## src/rtl/lea_nibble_sub_ctrl_if.sv

```systemverilog
// Operand/result handshake bundle for the nibble-serial subtractor controller.
// master: producer/consumer side (drives operands and out_ready).
// slave : controller side (drives in_ready, out_valid, d, borrow_out).
interface lea_nibble_sub_ctrl_if #(
  parameter int NIBBLES = 8
);
  localparam int W = 4 * NIBBLES;

  logic         in_valid;
  logic         in_ready;
  logic [W-1:0] a;
  logic [W-1:0] b;
  logic         out_valid;
  logic         out_ready;
  logic [W-1:0] d;
  logic         borrow_out;

  modport master (
    output in_valid, a, b, out_ready,
    input  in_ready, out_valid, d, borrow_out
  );

  modport slave (
    input  in_valid, a, b, out_ready,
    output in_ready, out_valid, d, borrow_out
  );
endinterface

```

## src/rtl/lea_nibble_sub_ctrl.sv

```systemverilog
// Purpose: sequences a W-bit subtraction a-b through an external 4-bit subtractor, one nibble per cycle.
// Latency: out_valid rises NIBBLES edges after the accepting edge; one result per NIBBLES+2 cycles.
// Backpressure: in_ready only in IDLE; result held in DONE until out_ready.
// Ports: clk, rst_n (async active-low); bus (slave modport: in_valid/in_ready/a/b, out_valid/out_ready/d/borrow_out);
//        busy (high in RUN); sub_a/sub_b/sub_bin to the external subtractor, sub_d/sub_bout back from it.
module lea_nibble_sub_ctrl #(
  parameter int NIBBLES = 8
) (
  input  logic                 clk,
  input  logic                 rst_n,
  lea_nibble_sub_ctrl_if.slave bus,
  output logic                 busy,
  output logic [3:0]           sub_a,
  output logic [3:0]           sub_b,
  output logic                 sub_bin,
  input  logic [3:0]           sub_d,
  input  logic                 sub_bout
);

  localparam int W  = 4 * NIBBLES;
  localparam int KW = (NIBBLES > 1) ? $clog2(NIBBLES) : 1;
  localparam logic [KW-1:0] K_LAST = KW'(NIBBLES - 1);

  typedef enum logic [1:0] {
    IDLE = 2'd0,
    RUN  = 2'd1,
    DONE = 2'd2
  } state_t;

  state_t         state;
  state_t         state_nxt;
  logic [KW-1:0]  k;
  logic [W-1:0]   a_reg;
  logic [W-1:0]   b_reg;
  logic [W-1:0]   d_reg;
  logic           borrow_reg;
  logic           bout_reg;

  // State register
  always_ff @(posedge clk or negedge rst_n) begin
    if (!rst_n) begin
      state <= IDLE;
    end else begin
      state <= state_nxt;
    end
  end

  // Next state and decoded outputs
  always_comb begin
    state_nxt     = state;
    bus.in_ready  = 1'b0;
    bus.out_valid = 1'b0;
    busy          = 1'b0;
    sub_a         = 4'd0;
    sub_b         = 4'd0;
    sub_bin       = 1'b0;
    case (state)
      IDLE: begin
        bus.in_ready = 1'b1;
        if (bus.in_valid) begin
          state_nxt = RUN;
        end
      end
      RUN: begin
        busy    = 1'b1;
        // Current nibble of the captured operands; the borrow register was
        // cleared on accept, so the least significant nibble sees no borrow.
        sub_a   = a_reg[{k, 2'b00} +: 4];
        sub_b   = b_reg[{k, 2'b00} +: 4];
        sub_bin = borrow_reg;
        if (k == K_LAST) begin
          state_nxt = DONE;
        end
      end
      DONE: begin
        bus.out_valid = 1'b1;
        if (bus.out_ready) begin
          state_nxt = IDLE;
        end
      end
      default: begin
        state_nxt = IDLE;
      end
    endcase
  end

  // Datapath: operand capture, nibble-serial difference assembly, borrow chain
  always_ff @(posedge clk or negedge rst_n) begin
    if (!rst_n) begin
      k          <= '0;
      a_reg      <= '0;
      b_reg      <= '0;
      d_reg      <= '0;
      borrow_reg <= 1'b0;
      bout_reg   <= 1'b0;
    end else begin
      case (state)
        IDLE: begin
          if (bus.in_valid) begin
            a_reg      <= bus.a;
            b_reg      <= bus.b;
            k          <= '0;
            borrow_reg <= 1'b0;
          end
        end
        RUN: begin
          // Upper nibbles of d still hold the previous result until reached.
          d_reg[{k, 2'b00} +: 4] <= sub_d;
          borrow_reg             <= sub_bout;
          if (k == K_LAST) begin
            k        <= '0;
            bout_reg <= sub_bout;
          end else begin
            k <= k + 1'b1;
          end
        end
        default: begin
        end
      endcase
    end
  end

  assign bus.d          = d_reg;
  assign bus.borrow_out = bout_reg;

endmodule

```

## src/flat_wrapper.sv

```systemverilog
// flat-port wrapper written by rule: the top's interface ports become plain ports
module lea_nibble_sub_ctrl_flat 
#(
  parameter int NIBBLES = 8
)
  (clk, rst_n, busy, sub_a, sub_b, sub_bin, sub_d, sub_bout, bus_in_valid, bus_a, bus_b, bus_out_ready, bus_in_ready, bus_out_valid, bus_d, bus_borrow_out);
  lea_nibble_sub_ctrl_if #(.NIBBLES(NIBBLES)) bus_i ();
  input  logic clk;
  input  logic rst_n;
  output logic busy;
  output logic [3:0] sub_a;
  output logic [3:0] sub_b;
  output logic sub_bin;
  input  logic [3:0] sub_d;
  input  logic sub_bout;
  input wire logic [$bits(bus_i.in_valid)-1:0] bus_in_valid;
  input wire logic [$bits(bus_i.a)-1:0] bus_a;
  input wire logic [$bits(bus_i.b)-1:0] bus_b;
  input wire logic [$bits(bus_i.out_ready)-1:0] bus_out_ready;
  output wire logic [$bits(bus_i.in_ready)-1:0] bus_in_ready;
  output wire logic [$bits(bus_i.out_valid)-1:0] bus_out_valid;
  output wire logic [$bits(bus_i.d)-1:0] bus_d;
  output wire logic [$bits(bus_i.borrow_out)-1:0] bus_borrow_out;
  assign bus_i.in_valid = bus_in_valid;
  assign bus_i.a = bus_a;
  assign bus_i.b = bus_b;
  assign bus_i.out_ready = bus_out_ready;
  assign bus_in_ready = bus_i.in_ready;
  assign bus_out_valid = bus_i.out_valid;
  assign bus_d = bus_i.d;
  assign bus_borrow_out = bus_i.borrow_out;
  lea_nibble_sub_ctrl #(.NIBBLES(NIBBLES)) u_core (.clk(clk), .rst_n(rst_n), .bus(bus_i), .busy(busy), .sub_a(sub_a), .sub_b(sub_b), .sub_bin(sub_bin), .sub_d(sub_d), .sub_bout(sub_bout));
endmodule
```

## config.mk

```make
export PLATFORM = asap7
export DESIGN_NAME = lea_nibble_sub_ctrl_flat
export DESIGN_NICKNAME = d
export VERILOG_FILES = /design/src/rtl/lea_nibble_sub_ctrl_if.sv /design/src/rtl/lea_nibble_sub_ctrl.sv /design/src/flat_wrapper.sv
export SDC_FILE = /design/constraint.sdc
export NUM_CORES = 1
export LEC_CHECK = 0
export ABC_CLOCK_PERIOD_IN_PS = 290
export BUFFER_PORTS_ARGS = -buffer_cell BUFx4_ASAP7_75t_R
export CAP_MARGIN = 20
export CORE_ASPECT_RATIO = 2
export CORE_MARGIN = 1.2
export CORE_UTILIZATION = 55
export CORNER = BC
export DETAILED_ROUTE_END_ITERATION = 16
export PLACE_DENSITY = 0.84
export SLEW_MARGIN = 20
export SYNTH_ARGS = -nofsm -noshare
export SYNTH_HDL_FRONTEND = slang
export SYNTH_SLANG_ARGS = --single-unit
export TNS_END_PERCENT = 1
```

## constraint.sdc

```tcl
# times in ps, capacitances in fF
create_clock -name clk -period 290 [get_ports clk]
set_input_delay 43.5 -clock clk [delete_from_list [all_inputs] [get_ports clk]]
set_output_delay 43.5 -clock clk [all_outputs]
set_load 2 [all_outputs]
```

### Yosys cells after proc, flatten, opt, wreduce, memory -nomap -nowiden

Cells that the tools add are included.

* equal/unequal tests: 6
* mux-type cells: 16
* reduce and logical (&&, ||, !) cells: 6
* add/sub/neg operators: 2
* shift-type cells: 4

Operator list (count)
* 32-bit by 6-bit variable part select with 4-bit output: 2
* 32-bit bitwise mux: 1
* 4-bit by 7-bit variable shift with 32-bit output (first input constant): 1
* 4-bit by 7-bit variable part select with 32-bit output: 1
* 4-bit 2-to-1 mux: 2
* 5-bit negator with 7-bit output: 1
* 2-bit 2-to-1 mux: 3
* 3-bit 2-to-1 mux: 2
* 2-bit one-hot mux with 3 select lines: 1
* 3-bit one-hot mux with 2 select lines: 1
* 2-bit AND reduction: 3
* 1-bit 2-to-1 mux: 5
* 2-bit != test (second input constant): 2
* 3-bit by 1-bit adder with 3-bit output (second input constant): 1
* 3-bit == test (second input constant): 1
* 3-bit AND reduction: 1
* 2-bit by 1-bit == test with 1-bit output (second input constant): 1
* 2-bit == test (second input constant): 1
* 2-bit zero test: 1
* 2-bit by 1-bit != test with 1-bit output (second input constant): 1
* 1-bit one-hot mux with 2 select lines: 1
* 2-bit nonzero test: 1

* input bits: 73
* bits in registers: 103
* output and inout bits: 45

### Longest topological paths before layout

Gate-level depths: netlist (run 1).

* word-level depth: 3
* depth in mapped cells: 6
* mapped depth without buffers: 4

### Least setup slack after synthesis (run 1)

Ideal clock, no wire load.

* path kind: flip-flop to output port
* from: register u_core.k[0]
* to: output port sub_b[2]
* setup slack: 96.8 ps
* data required time: 246.5 ps
* cell stages (with the launch flop): 6
* data arrival time: 149.8 ps
* cell sequence: DFFASRHQNx1 INVx1 BUFx3 OA211x2 OA21x2 AO21x1

* word-level cells in the longest chain between the ends: 2

RTL lines
* from (decl): line lea_nibble_sub_ctrl.sv:32 `logic [KW-1:0] k;`
* from (signal assigned): line lea_nibble_sub_ctrl.sv:114 `k <= k + 1'b1;`
* 32-bit by 6-bit variable part select with 4-bit output: line lea_nibble_sub_ctrl.sv:69 `sub_b = b_reg[{k, 2'b00} +: 4];`
* 4-bit 2-to-1 mux: line lea_nibble_sub_ctrl.sv:57 `case (state)`
* to (decl): line flat_wrapper.sv:12 `output logic [3:0] sub_b;`

No other way between the ends.

### Final worst setup path (run 1)

* from: register u_core.k[1]
* to: output port sub_a[3]

* word-level cells in the longest chain between the ends: 2

RTL lines
* 32-bit by 6-bit variable part select with 4-bit output: line lea_nibble_sub_ctrl.sv:68 `sub_a = a_reg[{k, 2'b00} +: 4];`
* 4-bit 2-to-1 mux: line lea_nibble_sub_ctrl.sv:57
* to (decl): line flat_wrapper.sv:11 `output logic [3:0] sub_a;`

No other way between the ends.

==> metrics, run 1 <==
status=finished, violations left; failing checks=hold timing, setup timing; H-tree levels=3; Initial Util=between 50 and 60%; Seq/Total Area, Yosys=52.41%; first-pass GRT wire length=2484 microns; Top FF cell, synth=DFFASRHQNx1; Num CTS Buffers=9; Hold WC Path Type=primary input to asynchronous set/reset pin; DRC viols=0; Simple-Gate Fraction of Synth Area=approximately 18%; clock sink count=103; Fin. Hold Viols=1; syn avg cell area=0.1441 sq um; Pre-antenna DRT Iters=3; CTS Buffer Depth=2; worst hold slack=-0.6157 ps; Cell Area, Synth=around 75 sq um; CTS clk-pin slew, worst paths=23 ps; CP endpoint kind=output pin; CP Data Required Time=247 ps; maximum clock frequency=3426 MHz; vias in the first global route=5007; Worst Skew=3.641 ps; final wirelength=approximately 1600 microns; routability congestion estimate from global placement=0.5519; Seq cells post-synth=103; clk root buf=BUFx4; max-cap viol count=0; synth top area cells=DFFASRHQNx1, AO21x1, NOR2x1; Min Clock Period, post-route=291.9 ps; vias after detailed routing=approximately 5200; DIE AREA=200.4 sq um; Die Y=roughly 19 microns; post-synthesis xor/xnor area fraction=0%; Nets=791; grt ovf=0; DP HPWL=1199 microns; Layout area overhead=25.83%; actual slew at the worst max-slew pin=139.2 ps; static leakage=roughly 0.044 uW; Port Buf Inserts=117; antenna-violating nets left=0; n_diodes=0; Area after DPL=91.64 sq um; largest net degree at the start of global routing=104; RSZ-0062 raised after global routing=no; Yosys top cell area share=a little over half; Clock Latency Late Sink=approximately 49 ps; share of layout cells above drive strength 1=28.67%; WS Path Type=flop to output pin; Compound-Gate Fraction of Synth Area=21.17%; Final Cell Area=around 94 sq um; CP startpoint kind=flop; Critical Path Fanout Max=between 50 and 60; drt initial violations=123; Worst Slack Setup Final=-1.862 ps; post-synthesis adder-cell area fraction=0%; PD cells=32440 nW/um^2; final slew viol count=0; synth warn=1; Arr. time, crit path=248 ps; overall routing resource usage=9.590%; total core area=132.1 sq um; Worst path slowest cell=DFFASRHQNx1; CTS tree=built; CTS Hold Buffers Added=0; Via density=6.146; CP Cell Sequence=BUFx10, NAND2x1, OA211x2, OA21x2, AO21x1, BUFx4; IR drop worst, VDD=7.561 mV; io pins=118; cell taking the most area after synthesis=DFFASRHQNx1; max_slew headroom=56.49%; Gate Count Post-Synth=517; Critical Path Max Stage Delay=52 ps; count of cell types in the netlist=26; wire length per cell=1.850 microns; Die Width=10.63 microns; Post-synth ARST share=100.0%; largest family of logic cells by synthesized area=compound AO/OA/AOI/OAI gates; Final period util=100.6%; FP Rows=60; # setup viols final=1
synth_stat cells (2+ instances only):
master	count
AND2x2	11
AND3x1	4
AND4x1	3
AO21x1	98
AOI21x1	8
BUFx2	14
BUFx3	15
BUFx6f	5
DFFASRHQNx1	103
INVx1	63
NAND2x1	45
NOR2x1	80
OA211x2	24
OA21x2	29
OR4x1	3
OR5x1	2
power breakdown:
part / switching, uW / internal (uW) / total, uW
registers: 230 / 914 / 1140
logic: 712 / 890 / 1600
clock network: 179 / 115 / 294
total: 1120 / 1920 / 3040
through the flow:
step           setup TNS, ps  instances  worst slack, ps  util (%)  total power, uW
2_1_floorplan              0        619            96.75         -             2396
6_report              -1.862        842           -1.862     70.97             3041
3_5_place_dp               0        825            64.25     69.37             2749
4_1_cts                    0        840            6.996     70.61             3038
5_1_grt                    0        842            1.135     70.97             3143
3_3_place_gp               0        825            65.17     69.37             2730
cell families (layout without fill, tap and decap cells):
kind of cell | after synthesis | in the layout
AND/OR/NAND/NOR | 150 | 150
other | 1 | 103
buffers and inverters | 100 | 203
flip-flops | 103 | 103
AO/OA/AOI/OAI | 163 | 163
what timing repair did:
action,in CTS,in global routing
setup endpoints to repair,0,8
gates resized for setup,0,3
setup buffers,0,1
placed cells by master, fill, tap and decap left out, drive strengths merged, types with 5 or more instances in the layout:
| cell | n |
|---|---|
| NOR2 | 80 |
| OA21 | 29 |
| NAND2 | 45 |
| AO21 | 98 |
| TIEHI | 103 |
| AOI21 | 8 |
| AND3 | 5 |
| INV | 68 |
| DFFASRHQN | 103 |
| AND2 | 11 |
| OA211 | 24 |
| BUF | 135 |
worst max-delay path, delay by kind of cell (launching register included):
family | cells | cell delay, ps
and+or+nand+nor | 1 | 26
buffers and inverters | 2 | 45
AOI/OAI and AO/OA | 3 | 49
DFF | 1 | 52
final timing paths:
kind,from,end,slack (ps),depth (start not counted)
max in group asynchronous,rst_n,u_core.b_reg[0]$_DFFE_PN0P_,188,2
min,rst_n,u_core.bus.d[19]$_DFFE_PN0P_,-0.6,1
max,u_core.k[1]$_DFFE_PN0P_,sub_a[3],-2,6
max reg2reg,u_core.state[1]$_DFFE_PN0P_,u_core.a_reg[15]$_DFFE_PN0P_,65,4
min in group clk,bus_a[10],u_core.a_reg[10]$_DFFE_PN0P_,9,2
min reg2reg,u_core.borrow_reg$_DFFE_PN0P_,u_core.borrow_reg$_DFFE_PN0P_,48,2
per-layer routing:
layer | global-route usage [%] | share of wire [%] | wire length [microns]
M7 | 0 | 0 | 0
M3 | 21.92 | 56 | 870
M6 | 0 | 0 | 0
M4 | 2.830 | 9.3 | 145
M2 | 18.20 | 30 | 472
M5 | 3.407 | 4.4 | 69
area by class of cell:
class                      count  area (sq um)
sequential                   103         39.05
fill                         702         38.35
multi-input combinational    313         29.16
timing repair buffer         124         13.08
tie                          103         4.505
tap                          120         3.499
inverter                      64         2.829
clock buffer                  11         1.268
clock inverter                 4        0.3645
Note: power is estimated with default switching activity, not from simulation.
==> run 2, diff against run 1 <==
BUFFER_PORTS_ARGS = -buffer_cell BUFx2_ASAP7_75t_R   (was -buffer_cell BUFx4_ASAP7_75t_R)
==> run 2 against run 1 <==
  * Cell count increased by 2.1%
  * Sequential power about the same
  * The run now ends clean
  * Largest cell class unchanged
  * Highest routed layer unchanged
  * Hold slack improved by 2.4 ps
  * Power decreased by 3.0%
  * First-iteration DRC count increased by 63%
  * Clock power increased by 2%
  * Design area decreased by 2.0%
  * Worst setup slack improved by 3.4 ps
  * Via count increased by 0.64%
==> metrics, run 2 (synthesis results as in run 1) <==
status=finished clean; Die Width=10.63 microns; CP Data Required Time=247 ps; Final period util=99.47%; first-pass GRT wire length=roughly 2500 microns; actual slew at the worst max-slew pin=roughly 160 ps; Final Cell Area=91.91 sq um; DP HPWL=around 1200 microns; overall routing resource usage=9.810%; Initial Util=56.40%; r2r worst-path depth=4; Hold WC Path Type=primary input to flop; Num CTS Buffers=9; Setup WS pre-CTS=66.01 ps; clk root buf=BUFx4; Fin. Hold Viols=0; worst hold slack=1.781 ps; Min Clock Period, post-route=between 200 and 300 ps; Arr. time, crit path=between 200 and 250 ps; total power=a little under 3000 uW; Via density=6.056; hold depth=2; commonest non-fill, non-tap cells in the layout=BUFx2, DFFASRHQNx1, TIEHIx1; final slew viol count=0; antenna-violating nets left=0; H-tree levels=3; Clock Latency Late Sink=51 ps; largest net degree at the start of global routing=60; Fin Setup TNS=0 ps; clock sink count=103; reg2reg setup slack=68 ps; Port Buf Inserts=about 120; CTS Buffer Depth=2; Worst Skew=4.062 ps; IR drop worst, VDD=7.843 mV; Layout area overhead=23.37%; vias after detailed routing=5208; RSZ-0062 raised after global routing=no; Critical Path Fanout Max=59; CP endpoint kind=output pin; share of layout cells above drive strength 1=between 30% and 40%; PD cells=between 30000 and 40000 nW/um^2; maximum clock frequency=3466 MHz; Pre-antenna DRT Iters=4; wire length per cell=1.847 microns; CTS tree=built; FP Rows=60; final wirelength=1588 microns; RR Startpoint=u_core.state[1]$_DFFE_PN0P_; Nets=a little over 800; Worst Setup EP=sub_b[2]; CP startpoint kind=flop; vias in the first global route=around 5100; # fillers=707; io pins=118; Die Y=18.86 microns; total core area=132.1 sq um; max_slew headroom=between 50% and 60%; drt initial violations=200; reg2reg end=u_core.a_reg[12]$_DFFE_PN0P_; critical path startpoint=u_core.k[1]$_DFFE_PN0P_; max-cap viol count=0; # setup viols final=0; Area after DPL=88.78 sq um; routability congestion estimate from global placement=0.5517; DRC viols=0; DIE AREA=200.4 sq um; Worst Slack Setup Final=1.523 ps; CTS clk-pin slew, worst paths=24 ps; grt ovf=0; commonest non-fill, non-tap cell in the layout=BUFx2; n_diodes=0; WS Path Type=flop to output pin; static leakage=0.04065 uW
[run 2: cell types whose count changed in the layout (fill, tap and decap cells not counted), sizes merged]
cell and delta:
BUF +15, CKINVDC +2, INV +1
[run 2: what timing repair did]
item	4_1_cts	5_1_grt
resized for setup	0	2
hold endpoints to repair	0	14
endpoints found under the setup margin	0	6
setup buffers	0	0
hold buffers	0	14
[run 2: layout make-up]
type                       count  area, sq um  share of cell area (%)
inverter                      64        2.814                   3.062
multi-input combinational    313        29.16                   31.73
clock buffer                   9       0.9185                  0.9994
sequential                   103        39.05                   42.48
timing repair buffer         141        10.83                   11.79
tie                          103        4.505                   4.902
clock inverter                 7        1.137                   1.237
tap                          120        3.499                   3.807
[run 2: through the flow]
stage	util [%]	cells
3_5_place_dp	67.21	830
5_1_grt	69.58	860
6_report	69.58	860
4_1_cts	68.76	846
2_1_floorplan	-	619
3_3_place_gp	67.21	830
[run 2: metal layers]
| layer | vias to the layer above | track usage [%] | wire length [microns] | share of wire [%] |
|---|---|---|---|---|
| M4 | 62 | 3.197 | 147 | 9.3 |
| M5 | 0 | 3.407 | 79 | 5.0 |
| M7 | - | 0 | 0 | 0 |
| M3 | 330 | 22.19 | 883 | 56 |
| M2 | 2815 | 18.75 | 477 | 30 |
| M1 | 2001 | - | - | - |
| M6 | 0 | 0 | 0 | 0 |
[run 2: how the worst min path moves through the flow]
stage | from | to
global route | bus_a[22] | u_core.a_reg[22]$_DFFE_PN0P_
global placement | u_core.borrow_reg$_DFFE_PN0P_ | u_core.borrow_reg$_DFFE_PN0P_
finish | bus_b[29] | u_core.b_reg[29]$_DFFE_PN0P_
floorplan | rst_n | u_core.a_reg[0]$_DFFE_PN0P_
CTS | bus_a[14] | u_core.a_reg[14]$_DFFE_PN0P_
detailed placement | u_core.borrow_reg$_DFFE_PN0P_ | u_core.borrow_reg$_DFFE_PN0P_
[run 2: critical path, cell delays in order, from the launching register on]
cell and delay (ps):
DFFASRHQNx1 56, BUFx10 29, NAND2x1 21, OA211x2 22, OA21x2 16, AO21x1 11, BUFx2 15
[run 2: power by group]
part           switching [uW]  total (uW)  internal (uW)
logic                     713        1500            792
registers                 231        1150            914
clock network             203         300           96.9
total                    1150        2950           1800
==> run 3, diff against run 2 <==
BUFFER_PORTS_ARGS = default   (was -buffer_cell BUFx2_ASAP7_75t_R)
DONT_BUFFER_PORTS = 1   (was default)
PLACE_DENSITY = 0.76   (was 0.84)
==> run 3 against run 2 <==
  * Sequential share of layout area is 2.5 points higher
  * Non-clock buffer count fell by 63
  * Combinational power down 10%
  * Critical endpoint is now sub_a[2]
  * Worst setup slack improved by 17 ps
  * Routed wire length shrank 0.94%
==> metrics, run 3 (synthesis results as in run 1) <==
commonest non-fill, non-tap cells in the layout=DFFASRHQNx1, TIEHIx1, AO21x1; total core area=between 100 and 150 sq um; antenna-violating nets left=0; IR drop worst, VDD=7.616 mV; Die Y=18.86 microns; max-cap viol count=0; vias in the first global route=a little under 5000; largest delay contributor family on the critical path=flip-flops; CP endpoint kind=output pin; vias after detailed routing=4986; WP buf/inv=1; largest net degree at the start of global routing=104; routability congestion estimate from global placement=0.5504; Die Width=between 10 and 15 microns; drt initial violations=64; DIE AREA=200.4 sq um; CP Cell Sequence=BUFx6f, AND2x2, AOI21x1, AO21x1, AO21x1; Fin. Hold Viols=0; final slew viol count=0; CTS Buffer Depth=2; overall routing resource usage=9.704%; PD cells=32160 nW/um^2; CP startpoint kind=flop; maximum clock frequency=3681 MHz; final wirelength=~1600 microns; max_slew headroom=between 50% and 60%; share of layout cells above drive strength 1=a little under a quarter; DP HPWL=approximately 1100 microns; multi-input logic area=29.16 sq um; Num CTS Buffers=9; reg2reg end=u_core.b_reg[25]$_DFFE_PN0P_; hold depth=2; wire length per cell=1.974 microns; grt ovf=0; Util after Layout=65.67%; Min Clock Period, post-route=271.7 ps; WS Path Type=flop to output pin; Reg area=39.05 sq um; Hold WC Path Type=primary input to flop; CTS clk-pin slew, worst paths=about 24 ps; actual slew at the worst max-slew pin=156.6 ps; H-tree levels=3; Critical Path Max Stage Delay=48 ps; first-pass GRT wire length=2479 microns; Worst path slowest cell=DFFASRHQNx1; reg2reg setup slack=61 ps; Via density=6.256; r2r worst-path depth=4; clock sink count=103; FP Rows=60; status=finished clean; Worst Skew=3.503 ps; Initial Util=56.40%; DRC viols=0; hold_sp=bus_a[24]; RSZ-0062 raised after global routing=no; n_diodes=0; Worst path most repeated cell=AO21x1; # fillers=~700; Port Buf Inserts=0; io pins=118; worst-case hold path end point=u_core.a_reg[24]$_DFFE_PN0P_; Arr. time, crit path=228 ps; Final period util=93.68%; Clock Latency Late Sink=49 ps; Nets=745; RR Startpoint=u_core.state[1]$_DFFE_PN0P_; Pre-antenna DRT Iters=3; Layout area overhead=16.44%; CTS tree=built; static leakage=about 0.037 uW; # setup viols final=0; clk root buf=BUFx4; Critical Path Fanout Max=between 60 and 70; CP Data Required Time=~250 ps; Fin Setup TNS=0 ps
==> run 3: changes by cell type in the layout (fill, tap and decap cells not counted), sizes merged <==
| cell | before | now |
|---|---|---|
| CKINVDC | 2 | 0 |
| INV | 69 | 68 |
| BUF | 150 | 90 |
==> run 3: what timing repair did <==
| action | 4_1_cts | 5_1_grt |
|---|---|---|
| setup buffers | 0 | 0 |
| hold buffers | 72 | 1 |
| endpoints found under the hold margin | 203 | 1 |
==> run 3: metal layers <==
metal  GRT usage (%)  vias to the layer above  wire length (microns)
M7                 0                        -                      0
M6                 0                        0                      0
M5             3.686                        0                     79
M4             3.808                       63                    172
M3             21.63                      337                    855
M2             18.03                     2711                    465
M1                 -                     1875                      -
==> run 3: worst max-delay path by stage <==
stage / depth (start not counted) / to / slack [ps] / startpoint
2_1_floorplan: 5 / sub_b[2] / 97 / u_core.k[0]$_DFFE_PN0P_
3_3_place_gp: 5 / sub_b[2] / 82 / u_core.k[1]$_DFFE_PN0P_
3_5_place_dp: 4 / sub_a[0] / 80 / u_core.state[0]$_DFFE_PN0P_
4_1_cts: 4 / sub_a[0] / 24 / u_core.state[0]$_DFFE_PN0P_
5_1_grt: 5 / sub_b[2] / 13 / u_core.k[1]$_DFFE_PN0P_
6_report: 5 / sub_a[2] / 18 / u_core.k[1]$_DFFE_PN0P_
==> run 3: power by group <==
part           leakage, uW  internal, uW  switching, uW
combinational       0.0241           671            680
sequential          0.0120           915            226
clock              0.00129           119            178
total               0.0374          1710           1080
==> run 3: final cells by class <==
| class | count | area share [%] |
|---|---|---|
| inverter | 64 | 3.244 |
| tie | 103 | 5.193 |
| multi-input combinational | 313 | 33.61 |
| sequential | 103 | 45.01 |
| timing repair buffer | 78 | 6.958 |
| tap | 120 | 4.034 |
| clock buffer | 12 | 1.546 |
| clock inverter | 4 | 0.4034 |
==> run 3: metrics by stage <==
step	total power (uW)	cell area, sq um	std cells	hold slack (ps)	worst slack [ps]
global route	2892	86.75	797	0.6425	12.69
finish	2790	86.75	797	3.115	18.32
global placement	2455	79.64	708	32.23	81.84
detailed placement	2466	79.64	708	33.37	80.44
floorplan	2396	78.97	619	26.60	96.75
CTS	2795	86.68	796	2.964	23.77
